[src/rtl/alu_seq_pkg.sv]
// Shared opcode constants, FSM state type and opcode latency lookup for the ALU sequencer.
package alu_seq_pkg;

    localparam int unsigned OPCODE_W = 5;

    localparam logic [OPCODE_W-1:0] OP_ADD  = 5'd0;
    localparam logic [OPCODE_W-1:0] OP_ADC  = 5'd1;
    localparam logic [OPCODE_W-1:0] OP_SUB  = 5'd2;
    localparam logic [OPCODE_W-1:0] OP_SBB  = 5'd3;
    localparam logic [OPCODE_W-1:0] OP_MUL  = 5'd4;
    localparam logic [OPCODE_W-1:0] OP_FADD = 5'd5;
    localparam logic [OPCODE_W-1:0] OP_FSUB = 5'd6;
    localparam logic [OPCODE_W-1:0] OP_FMUL = 5'd7;
    localparam logic [OPCODE_W-1:0] OP_AND  = 5'd8;
    localparam logic [OPCODE_W-1:0] OP_OR   = 5'd9;
    localparam logic [OPCODE_W-1:0] OP_XOR  = 5'd10;
    localparam logic [OPCODE_W-1:0] OP_NAND = 5'd11;
    localparam logic [OPCODE_W-1:0] OP_NOR  = 5'd12;
    localparam logic [OPCODE_W-1:0] OP_XNOR = 5'd13;
    localparam logic [OPCODE_W-1:0] OP_NOT  = 5'd14;
    localparam logic [OPCODE_W-1:0] OP_NEG  = 5'd15;

    typedef enum logic [1:0] {
        ST_IDLE = 2'd0,
        ST_EXEC = 2'd1,
        ST_RESP = 2'd2
    } state_t;

    // EXEC cycle count for an opcode; 0 marks float/unassigned opcodes as illegal.
    function automatic int unsigned op_latency(
        input logic [OPCODE_W-1:0] opcode,
        input int unsigned         lat_add   = 2,
        input int unsigned         lat_mul   = 4,
        input int unsigned         lat_logic = 1
    );
        int unsigned lat;
        lat = 0;
        if (opcode <= OP_SBB) begin
            lat = lat_add;
        end else if (opcode == OP_MUL) begin
            lat = lat_mul;
        end else if (opcode >= OP_AND && opcode <= OP_NEG) begin
            lat = lat_logic;
        end
        return lat;
    endfunction

endpackage

[src/rtl/rr_arbiter_2.sv]
// Two-way round-robin grant: a lone valid always wins, the pointer breaks ties.
module rr_arbiter_2 (
    input  logic valid0,
    input  logic valid1,
    input  logic pointer,
    output logic grant0,
    output logic grant1
);

    // pointer=0 favours requester 0, pointer=1 favours requester 1
    always_comb begin
        grant0 = valid0 && (!valid1 || !pointer);
        grant1 = valid1 && (!valid0 || pointer);
    end

endmodule

[src/rtl/alu_sequencer.sv]
// Issues one operation at a time from two round-robin requesters to a fixed-latency ALU
// and returns the captured result tagged with the winning requester's index.
module alu_sequencer
    import alu_seq_pkg::*;
#(
    parameter int unsigned WIDTH     = 32,
    parameter int unsigned LAT_ADD   = 2,
    parameter int unsigned LAT_MUL   = 4,
    parameter int unsigned LAT_LOGIC = 1
) (
    input  logic                clk,
    input  logic                rst_n,
    input  logic                req0_valid,
    output logic                req0_ready,
    input  logic [4:0]          req0_opcode,
    input  logic [WIDTH-1:0]    req0_a,
    input  logic [WIDTH-1:0]    req0_b,
    input  logic                req1_valid,
    output logic                req1_ready,
    input  logic [4:0]          req1_opcode,
    input  logic [WIDTH-1:0]    req1_a,
    input  logic [WIDTH-1:0]    req1_b,
    output logic                rsp_valid,
    input  logic                rsp_ready,
    output logic                rsp_id,
    output logic [WIDTH-1:0]    rsp_data,
    output logic                rsp_err,
    output logic [4:0]          alu_opcode,
    output logic                alu_enable,
    output logic [WIDTH-1:0]    alu_a,
    output logic [WIDTH-1:0]    alu_b,
    input  logic [WIDTH-1:0]    alu_out
);

    localparam int unsigned CNT_W = 8;

    state_t             state;
    logic               ptr;
    logic [CNT_W-1:0]   cnt;
    logic               grant0;
    logic               grant1;
    logic               hs;
    logic               sel_id;
    logic [4:0]         sel_opcode;
    logic [WIDTH-1:0]   sel_a;
    logic [WIDTH-1:0]   sel_b;
    int unsigned        sel_lat;

    rr_arbiter_2 u_arb (
        .valid0  (req0_valid),
        .valid1  (req1_valid),
        .pointer (ptr),
        .grant0  (grant0),
        .grant1  (grant1)
    );

    // Accept only while idle; ready is forced low for the whole reset assertion
    always_comb begin
        req0_ready = rst_n && (state == ST_IDLE) && grant0;
        req1_ready = rst_n && (state == ST_IDLE) && grant1;
        hs         = req0_ready || req1_ready;
        sel_id     = req1_ready;
        sel_opcode = sel_id ? req1_opcode : req0_opcode;
        sel_a      = sel_id ? req1_a : req0_a;
        sel_b      = sel_id ? req1_b : req0_b;
        sel_lat    = op_latency(sel_opcode, LAT_ADD, LAT_MUL, LAT_LOGIC);
    end

    // Sequencer FSM; the ALU drive registers double as the operand latches during EXEC
    always_ff @(posedge clk or negedge rst_n) begin
        if (!rst_n) begin
            state      <= ST_IDLE;
            ptr        <= 1'b0;
            cnt        <= '0;
            rsp_valid  <= 1'b0;
            rsp_id     <= 1'b0;
            rsp_data   <= '0;
            rsp_err    <= 1'b0;
            alu_opcode <= '0;
            alu_enable <= 1'b0;
            alu_a      <= '0;
            alu_b      <= '0;
        end else begin
            case (state)
                ST_IDLE: begin
                    if (hs) begin
                        rsp_id <= sel_id;
                        if (sel_lat == 0) begin
                            rsp_err   <= 1'b1;
                            rsp_data  <= '0;
                            rsp_valid <= 1'b1;
                            state     <= ST_RESP;
                        end else begin
                            cnt        <= CNT_W'(sel_lat - 1);
                            alu_enable <= 1'b1;
                            alu_opcode <= sel_opcode;
                            alu_a      <= sel_a;
                            alu_b      <= sel_b;
                            state      <= ST_EXEC;
                        end
                    end
                end
                ST_EXEC: begin
                    if (cnt == '0) begin
                        rsp_data   <= alu_out;
                        rsp_err    <= 1'b0;
                        rsp_valid  <= 1'b1;
                        alu_enable <= 1'b0;
                        alu_opcode <= '0;
                        alu_a      <= '0;
                        alu_b      <= '0;
                        state      <= ST_RESP;
                    end else begin
                        cnt <= cnt - 1'b1;
                    end
                end
                ST_RESP: begin
                    if (rsp_ready) begin
                        rsp_valid <= 1'b0;
                        ptr       <= ~rsp_id;
                        state     <= ST_IDLE;
                    end
                end
                default: begin
                    state <= ST_IDLE;
                end
            endcase
        end
    end

endmodule

[config.mk]
export PLATFORM = asap7
export DESIGN_NAME = alu_sequencer
export DESIGN_NICKNAME = d
export VERILOG_FILES = /design/src/rtl/alu_seq_pkg.sv /design/src/rtl/rr_arbiter_2.sv /design/src/rtl/alu_sequencer.sv
export SDC_FILE = /design/constraint.sdc
export NUM_CORES = 1
export LEC_CHECK = 0
export ABC_AREA = 1
export BUFFER_PORTS_ARGS = -buffer_cell BUFx4_ASAP7_75t_R
export CAP_MARGIN = 25
export CORE_MARGIN = 0.5
export CORE_UTILIZATION = 51
export CORNER = TC
export CTS_CLUSTER_SIZE = 40
export DETAILED_ROUTE_END_ITERATION = 10
export PLACE_DENSITY = 0.83
export SYNTH_ARGS = -nofsm -noshare
export SYNTH_HDL_FRONTEND = slang
export SYNTH_HIERARCHICAL = 1
export SYNTH_MINIMUM_KEEP_SIZE = 0
export SYNTH_SLANG_ARGS = --single-unit
[constraint.sdc]
# times in ps, capacitances in fF
create_clock -name clk -period 470 [get_ports clk]
set_input_delay 94 -clock clk [delete_from_list [all_inputs] [get_ports clk]]
set_output_delay 94 -clock clk [all_outputs]
set_load 3 [all_outputs]
==> out/metrics.cfg, run 1 <==
[critical_path]
timing.rr.end=rsp_data[24]$_DFFE_PN0P_
r2r_cells=11
reg2reg_slack_ps=56
critPathLaunchType=flip-flop
cp_slowest_cell=DFFASRHQNx1
critical-path-top-delay-family=simple AND/OR/NAND/NOR gates
endpoint_kind=flip-flop
crit_path_cell_trace=NAND2x2 > NOR2x2 > AOI21x1 > NOR2x1 > OA21x2 > AOI21x1 > AND2x4 > NOR2x2 > BUFx6f > NOR2x1 > AO21x2
reg2reg_from=state[0]$_DFFE_PN0P_
critPathMaxStageDelay_ps=93
cp_max_fo=13
critical_path_class=flip-flop to flip-flop
cp.buffers_inverters=1
critPathRequiredTime_ps=534
worst_ep_arrival_time_ps=477

[sta]
rsz0062_at_grt=no
finalCriticalPeriod_ps=414
max_freq_mhz=2420
tns_ps=0
finClkSkew_ps=4.81
worst_pin_slew_ps=192
fin_crit_sh_pct=88.1
finalHoldViolCount=0
slew_headroom_pct=40.1
slew_violations=0
fin_ws_ps=56.2
final-setup-viol-count=0

[synthesis]
syn_inst=657
synth_top_cell_by_area=DFFASRHQNx1
async_flop_share_pct=100
yosys-top-cells-area=DFFASRHQNx1 47%, OAI22x1 10%, AOI21x1 9.5%
yosysWarnings=33
ys_seq_area_share_pct=46.9
ys_types=30
synth_top_area_share_pct=46.9
syn_area_um2=93.7
synth_flop_cell=DFFASRHQNx1
syn_avg_cell_area_um2=0.143
synth_seq_cells=116

[floorplanning]
start_util_pct=51.4
die_h_um=14.6
die-area_um2=212
pin_count=282
core_um2=182
rows=50
fp.dieW_um=14.6

[power_and_ir_drop]
power_density_nw_per_um2=12800
sw_frac_of_total_pct=40.0
p_seq_share_pct=29.8
vdd_ir_drop_max_uv=3900
clkPwrFrac_pct=19.7
combPwrFrac_pct=50.6
p_sw_mw=0.683
leakagePower_nw=106
p_int_mw=1.03

[hold_path]
hold_start=alu_out[19]
whs_endpoint=rsp_data[19]$_DFFE_PN0P_
min_path_cells=2
min_path_type=primary input to flip-flop

[grt]
overflow=0
grt_pass1_wl_mm=3.62
grt_use_total_pct=13.4
grt_pass1_vias=7090
grt_max_degree=65

[finish]
n_fill_cell=953
antenna_cells=0
final_nets=1217
area_growth_pct=42.9
layout-drive-gt1-share_pct=36.0
fin_area_um2=134

[cts]
tritoncts=built
htreeDepth=4
postCtsHoldBufs=0
cts_max_path_buffers=2
root_buffer=BUFx4
cts_buffers=17
clock_sinks=116
cts_setup_buffers=0
worstSkewPairLatency_ps=84
cts_resized=0
cts.clk_slew.worst_paths_ps=15

[drt]
dr_wl_m3_mm=1.03
dr.max_layer_used=M5
route.m4.wl_um=390
drc=0
vias_per_cell=6.55
vias=7560
m2_length_um=719
wl_mm=2.27
avgRoutedWirePerCell_um=1.97
postRouteAntennaNets=0
initialDrtViolationCount=155
dr.pass1.iters=4

[placement]
port_buffers=281
finalWeightedCongestion=0.572
placed_area_um2=129
dp_hpwl_mm=1.72
pre_cts_ws_ps=53.2

[status]
outcome=finished, final reports clean

[flow_run]
maxCapViolations=0

==> worst max path at each step <==
stage,cells after the start,endpoint,slack (ps),startpoint
after floorplan,13,rsp_data[11]$_DFFE_PN0P_,85,req1_valid
after global placement,13,rsp_data[0]$_DFFE_PN0P_,61,req1_valid
after detailed placement,13,rsp_data[22]$_DFFE_PN0P_,53,req1_valid
after CTS,12,cnt[6]$_DFFE_PN0P_,60,state[0]$_DFFE_PN0P_
after global routing,10,alu_a[30]$_DFFE_PN0P_,36,state[0]$_DFFE_PN0P_
final,11,rsp_data[24]$_DFFE_PN0P_,56,state[0]$_DFFE_PN0P_
==> sequential cells by signal, summed over array words and instances (netlist names) <==
name,count
alu_a,32
alu_b,32
rsp_data,32
cnt,8
alu_opcode,5
state,2
alu_enable,1
ptr,1
rsp_err,1
rsp_id,1
rsp_valid,1
==> metrics by stage <==
step | utilization, % | hold WS [ps] | std cells | total power, mW
floorplan | - | 54.8 | 772 | 1.10
global placement | 70.3 | 56.5 | 1122 | 1.36
detailed placement | 70.5 | 57.2 | 1123 | 1.37
CTS | 73.4 | 36.4 | 1155 | 1.71
global route | 73.4 | 32.7 | 1155 | 1.76
finish | 73.4 | 37.7 | 1155 | 1.71
==> metal layers <==
metal  track usage [%]  vias to the layer above
M6                   0                        0
M4                7.35                      170
M7                   0                        -
M5                4.93                        0
M2                30.2                     3901
M3                24.4                      684
M1                   -                     2805
==> kinds of logic (layout without fill, tap and decap cells) <==
family / after synthesis / count (layout) / share of synthesized area [%]
other: 1 / 116 / 0.0467
xor gates and xnor gates: 3 / 3 / 0.514
AOI/OAI and AO/OA: 201 / 201 / 26.2
and+or+nand+nor: 154 / 154 / 15.6
DFF: 116 / 116 / 46.9
buffers and inverters: 182 / 465 / 10.7
==> layout by cell type (no fill, tap or decap), types with 11 or more instances in the layout <==
cell	Yosys	layout
BUFx4	0	282
INVx1	132	132
DFFASRHQNx1	116	116
TIEHIx1	1	116
AOI21x1	76	76
AND3x1	71	71
OAI22x1	66	66
NOR2x1	53	53
AO21x2	27	27
BUFx10	0	21
AO21x1	14	14
OAI21x1	11	11
==> cell usage after synthesis (3+ instances only) <==
master,instances
AO21x1,14
OA21x2,6
NAND2x2,4
NAND2x1,9
INVx1,132
OAI21x1,11
BUFx6f,7
BUFx2,34
AND3x1,71
NOR2x2,3
NOR2x1,53
OAI22x1,66
AO21x2,27
INVx2,4
AOI21x1,76
NOR3x1,5
DFFASRHQNx1,116
==> final cells by class <==
class                           count  area (um^2)  area share, %
Sequential cell                   116         44.0           32.9
Multi-Input combinational cell    358         39.7           29.6
Timing Repair Buffer              296         30.8           23.0
Inverter                          137         6.09           4.55
Tie cell                          116         5.07           3.79
Clock buffer                       27         4.93           3.68
Tap cell                          100         2.92           2.18
Clock inverter                      5        0.408          0.305
==> power by group through the flow <==
| stage | sequential [mW] | combinational (mW) | clock, mW |
|---|---|---|---|
| after floorplan | 0.497 | 0.606 | 0 |
| after global placement | 0.511 | 0.854 | 0 |
| after detailed placement | 0.513 | 0.862 | 0 |
| after CTS | 0.509 | 0.864 | 0.339 |
| after global routing | 0.516 | 0.900 | 0.349 |
| final | 0.509 | 0.864 | 0.336 |
No activity file was read; power rests on OpenSTA's default activity.
==> run 2, diff against run 1 <==
--- a/config.mk
+++ b/config.mk
@@ -9,13 +9,12 @@
 export BUFFER_PORTS_ARGS = -buffer_cell BUFx4_ASAP7_75t_R
 export CAP_MARGIN = 25
 export CORE_MARGIN = 0.5
-export CORE_UTILIZATION = 51
+export CORE_UTILIZATION = 50
 export CORNER = TC
 export CTS_CLUSTER_SIZE = 40
 export DETAILED_ROUTE_END_ITERATION = 10
-export PLACE_DENSITY = 0.83
+export GPL_TIMING_DRIVEN = 0
+export PLACE_DENSITY = 0.82
 export SYNTH_ARGS = -nofsm -noshare
 export SYNTH_HDL_FRONTEND = slang
-export SYNTH_HIERARCHICAL = 1
-export SYNTH_MINIMUM_KEEP_SIZE = 0
 export SYNTH_SLANG_ARGS = --single-unit
==> run 2 against run 1 <==
  * Maximum frequency is 6.5% lower
  * Global-route usage fell by 0.19 points
  * Worst setup slack got worse by 29 ps
  * Utilization increased by 1.2 points
  * Via count barely moved
  * Critical endpoint is now req0_ready
  * First-iteration DRC count up 32%
  * Die area down 2.6%
  * Clock-buffer cell count shrank 2
  * Sequential cell count is the same
  * Area after synthesis is 4.7% lower
  * Sequential power down 18%
==> out/metrics.cfg, run 2 <==
[sta]
finalHoldViolCount=0
worst_pin_slew_ps=260
max_freq_mhz=2260
whs_ps=13.9
rsz0062_at_grt=no
slew_headroom_pct=18.8
tns_ps=0
finClkSkew_ps=5.26
final-setup-viol-count=0
slew_violations=0
finalCriticalPeriod_ps=443
fin_crit_sh_pct=94.2

[drt]
vias=7564
avgRoutedWirePerCell_um=1.90
wl_mm=2.20
vias_per_cell=6.53
drc=0
postRouteAntennaNets=0
dr.pass1.iters=4
initialDrtViolationCount=205

[synthesis]
yosys-top-cells-area=DFFASRHQNx1 49%, AO22x2 11%, AO21x1 11%
ys_types=29
yosys-top-cells-count=122 x INVx1, 116 x DFFASRHQNx1, 110 x AO21x1
yosysWarnings=1
async_flop_share_pct=100
synth_top_area_share_pct=49.3
synth_seq_cells=116
synth_flop_cell=DFFASRHQNx1
yosysMostFrequentCell=INVx1
synth_top_cell_by_area=DFFASRHQNx1
ys_seq_area_share_pct=49.3
syn_inst=634
syn_area_um2=89.3
syn_avg_cell_area_um2=0.141

[floorplanning]
die_h_um=14.4
start_util_pct=50.8
rows=49
core_um2=176
die-area_um2=206
fp.dieW_um=14.4
pin_count=282

[placement]
dp_hpwl_mm=1.68
port_buffers=281
place_inst=1128
finalWeightedCongestion=0.576

[flow_run]
maxCapViolations=0

[status]
outcome=finished, final reports clean

[finish]
antenna_cells=0
final_cell_mix=281 x BUFx4, 122 x INVx1, 116 x DFFASRHQNx1, 116 x TIEHIx1, 110 x AO21x1
layout-drive-gt1-share_pct=41.8
layout_commonest_cell=BUFx4
postLayoutCoreUtil_pct=74.7
final_nets=1224
area_growth_pct=47.0
finalNonFillerCells=1158
biggestRegsByFlops=alu_a: 32 flops, alu_b: 32 flops, rsp_data: 32 flops

[cts]
cts.clk_slew.worst_paths_ps=14
postCtsHoldBufs=0
clock_sinks=116
cts_buffers=17
cts_max_path_buffers=2
htreeDepth=4
root_buffer=BUFx4
tritoncts=built
worstSkewPairLatency_ps=82

[power_and_ir_drop]
leakagePower_nw=107
vdd_ir_drop_max_uv=3840
power_density_nw_per_um2=11400

[critical_path]
critical_path_class=primary input to output pin
critPathRequiredTime_ps=376
critPathLaunchType=primary input
endpoint_kind=output pin
worst_ep_arrival_time_ps=349
cp_max_fo=118

[grt]
overflow=0
grt_use_total_pct=13.3
grt_max_degree=119
grt_pass1_wl_mm=3.49
grt_use_m3_pct=25.2
grtUsagem2_pct=30.0
grt.busiest_layer=M2
grt_pass1_vias=7064
m4_usage_pct=3.95

[hold_path]
min_path_type=primary input to asynchronous set/reset pin

==> run 2: cell count changes in the layout (fill, tap and decap cells not counted), moves of 9 or more <==
cell and delta:
NOR2x1 -9, OAI22x1 -66, INVx1 -10, AO21x2 -27, AOI21x1 -69, AO21x1 +96
BUFx2 +36, AO22x2 +67
==> run 2: layout make-up <==
type / count / area (um^2)
buffer: 46 / 3.66
clock buffer: 25 / 4.91
clock inverter: 5 / 0.408
fill: 954 / 44.5
inverter: 122 / 5.34
multi-input combinational: 349 / 36.3
sequential: 116 / 44.0
tap: 98 / 2.86
tie: 116 / 5.07
timing repair buffer: 281 / 28.7
==> run 2: final timing paths <==
path                       slack, ps            startpoint  cells after the start                        to
hold / removal                    14                 rst_n                      1     alu_a[18]$_DFFE_PN0P_
setup reg to reg                  72  state[0]$_DFFE_PN0P_                     12     alu_a[29]$_DFFE_PN0P_
min in group clk                  40           alu_out[28]                      2  rsp_data[28]$_DFFE_PN0P_
hold reg to reg                   60    cnt[6]$_DFFE_PN0P_                      1        cnt[6]$_DFFE_PN0P_
setup / recovery                  27                 rst_n                      6                req0_ready
max in group asynchronous        366                 rst_n                      1  rsp_data[21]$_DFFE_PN0P_
==> run 2: cells by family (layout without fill, tap and decap cells) <==
group                     after synthesis  in the layout  share of synthesized area [%]
AOI/OAI and AO/OA                     205            205                           25.5
buffers and inverters                 168            479                           10.1
and+or+nand+nor                       142            142                           14.7
DFF                                   116            116                           49.3
xor gates and xnor gates                2              2                          0.359
other                                   1            116                         0.0490
==> run 2: routing by layer <==
metal / share of wire, % / wire, um
M7: 0 / 0
M2: 34 / 743
M6: 0 / 0
M3: 47 / 1040
M5: 7.6 / 166
M4: 11 / 251
==> run 2: power breakdown <==
part | leakage, nW | internal (mW) | switching, mW
sequential | 18.2 | 0.377 | 0.0381
combinational | 80.9 | 0.366 | 0.378
clock | 7.74 | 0.218 | 0.120
==> run 2: critical path, cell delays in order <==
cell,delay [ps]
BUFx6f,35
INVx1,46
NOR2x2,35
OA211x2,46
BUFx2,22
BUFx4,29
==> run 2: repair_timing <==
action	4_1_cts	5_1_grt
setup buffers	0	0
resized for setup	2	1
endpoints found under the setup margin	97	48
==> run 2: per-stage QoR <==
step	worst slack [ps]	cell area, um^2	power (mW)
5_1_grt	14.4	131	1.55
3_3_place_gp	-93.7	126	1.16
2_1_floorplan	102	94.3	0.917
3_5_place_dp	-92.4	126	1.16
4_1_cts	14.2	131	1.50
6_report	27.3	131	1.50
==> run 3, diff against run 2 <==
--- a/config.mk
+++ b/config.mk
@@ -5,7 +5,6 @@
 export SDC_FILE = /design/constraint.sdc
 export NUM_CORES = 1
 export LEC_CHECK = 0
-export ABC_AREA = 1
 export BUFFER_PORTS_ARGS = -buffer_cell BUFx4_ASAP7_75t_R
 export CAP_MARGIN = 25
 export CORE_MARGIN = 0.5
==> run 3 against run 2 <==
  * Total power decreased by 2.0%
  * Die area decreased by 2.2%
  * Synthesized cell count decreased by 5.2%
  * Worst setup slack got worse by 21 ps
  * Maximum frequency decreased by 4.6%
  * Sequential cell count unchanged
  * Design area decreased by 1.9%
  * Clock-buffer cell count increased by 1
  * Sequential share of layout area increased by 0.66 points
  * Area after synthesis decreased by 2.4%
  * Via count decreased by 4.3%
  * Critical path type unchanged
  * Critical endpoint is now req1_ready
==> out/metrics.cfg, run 3 <==
[status]
outcome=finished, final reports clean

[sta]
slew_violations=0
max_freq_mhz=2160
finClkSkew_ps=4.69
fin_crit_sh_pct=98.7
finalCriticalPeriod_ps=464
finalHoldViolCount=0
whs_ps=14.6
final-setup-viol-count=0
worst_pin_slew_ps=256
fin_ws_ps=6.16
slew_headroom_pct=19.9
rsz0062_at_grt=no

[critical_path]
timing.rr.end=alu_a[13]$_DFFE_PN0P_
critPathRequiredTime_ps=376
critPathLaunchType=primary input
endpoint_kind=output pin
reg2reg_slack_ps=105
critical_path_class=primary input to output pin
cp_max_fo=119
worst_ep_arrival_time_ps=370
reg2reg_from=ptr$_DFFE_PN0P_
r2r_cells=9

[drt]
wl_mm=2.01
dr_wl_m3_um=960
route.m4.wl_um=254
initialDrtViolationCount=262
drc=0
vias=7237
m2_length_um=671
avgRoutedWirePerCell_um=1.79
vias_per_cell=6.44
postRouteAntennaNets=0
dr.pass1.iters=4

[synthesis]
synth_top_cell_by_area=DFFASRHQNx1
synth_seq_cells=116
ys_types=36
yosys-top-cells-count=117 x INVx1, 116 x DFFASRHQNx1, 75 x AO21x1
syn_inst=601
ys_seq_area_share_pct=50.5
yosysWarnings=1
async_flop_share_pct=100
syn_avg_cell_area_um2=0.145
synth_flop_cell=DFFASRHQNx1
yosysMostFrequentCell=INVx1
synth_top_area_share_pct=50.5
syn_area_um2=87.2
yosys-top-cells-area=DFFASRHQNx1 50%, AO22x1 10%, AO21x1 7.5%

[floorplanning]
core_um2=170
fp.dieW_um=14.2
start_util_pct=51.3
die-area_um2=202
rows=48
pin_count=282
die_h_um=14.2

[grt]
grt_max_degree=120
overflow=0
grt_pass1_vias=6981
grt_pass1_wl_mm=3.17
grt_use_total_pct=12.5

[finish]
postLayoutCoreUtil_pct=75.7
final_nets=1190
biggestRegsByFlops=alu_a: 32 flops, alu_b: 32 flops, rsp_data: 32 flops
layout-drive-gt1-share_pct=44.4
antenna_cells=0
final_cell_mix=280 x BUFx4, 117 x INVx1, 116 x DFFASRHQNx1, 116 x TIEHIx1, 75 x AO21x1
area_growth_pct=47.6
fin_area_um2=129
layout_commonest_cell=BUFx4

[cts]
cts_buffers=17
cts_max_path_buffers=2
clock_sinks=116
root_buffer=BUFx4
tritoncts=built
cts.clk_slew.worst_paths_ps=14
worstSkewPairLatency_ps=83
htreeDepth=4
cts_setup_buffers=0

[placement]
port_buffers=280
placed_area_um2=124
dp_hpwl_mm=1.56
pre_cts_ws_ps=-52.5
finalWeightedCongestion=0.569

[power_and_ir_drop]
power_density_nw_per_um2=11400
vdd_ir_drop_max_uv=3570
p_int_mw=0.955
leakagePower_nw=103
combPwrFrac_pct=48.2
clkPwrFrac_pct=21.6
p_seq_share_pct=30.2
p_total_mw=1.47
p_sw_mw=0.512
sw_frac_of_total_pct=34.9

[flow_run]
maxCapViolations=0

[hold_path]
min_path_type=primary input to asynchronous set/reset pin

==> run 3: metal layers <==
| metal | vias to the layer above | global-route usage [%] |
|---|---|---|
| M7 | - | 0 |
| M6 | 0 | 0 |
| M5 | 2 | 4.93 |
| M4 | 185 | 5.84 |
| M3 | 542 | 24.5 |
| M2 | 3749 | 26.3 |
| M1 | 2759 | - |
==> run 3: final cells by class <==
| class | instances | area (um^2) |
|---|---|---|
| fill | 897 | 41.4 |
| tap | 96 | 2.80 |
| buffer | 44 | 3.67 |
| sequential | 116 | 44.0 |
| clock inverter | 6 | 0.496 |
| clock buffer | 26 | 4.52 |
| inverter | 119 | 5.25 |
| multi-input combinational | 321 | 34.2 |
| timing repair buffer | 280 | 28.6 |
| tie | 116 | 5.07 |
==> run 3: worst max-delay path by stage <==
stage | cells past startpoint | endpoint | slack [ps] | from
floorplan | 10 | cnt[3]$_DFFE_PN0P_ | 110 | req1_valid
global placement | 7 | req1_ready | -56 | rst_n
detailed placement | 7 | req1_ready | -53 | rst_n
CTS | 7 | req1_ready | 7 | rst_n
global route | 7 | req1_ready | 2 | rst_n
finish | 7 | req1_ready | 6 | rst_n
==> run 3: critical path, cell delays in order <==
cell and delay [ps]:
BUFx8 39, NAND3x2 25, OR3x1 38, BUFx6f 23
INVx1 28, BUFx2 42, BUFx4 35
==> run 3: cells by family after synthesis <==
logic type	after synthesis	synth area share (%)
AO/OA/AOI/OAI	207	27.1
buffers and inverters	163	10.2
flip-flops	116	50.5
XOR/XNOR	1	0.184
AND/OR/NAND/NOR	113	11.9
other	1	0.0502
==> run 3: stage by stage <==
step	cells	TNS, ps
2_1_floorplan	716	0
3_3_place_gp	1092	-4548
3_5_place_dp	1092	-4285
4_1_cts	1124	0
5_1_grt	1124	0
6_report	1124	0
==> run 3: power groups by stage <==
stage                     Sequential [mW]  Combinational, mW  Clock, mW
after floorplan                     0.442              0.449          0
after global placement              0.446              0.702          0
after detailed placement            0.448              0.706          0
after CTS                           0.443              0.708      0.319
after global routing                0.448              0.736      0.331
final                               0.443              0.707      0.317
==> run 3: repair_timing <==
action | in CTS | in global routing
endpoints found under the setup margin | 2 | 1
pin swaps | 0 | 1
resized for setup | 4 | 0
gates cloned | 0 | 0
hold buffers | 0 | 0
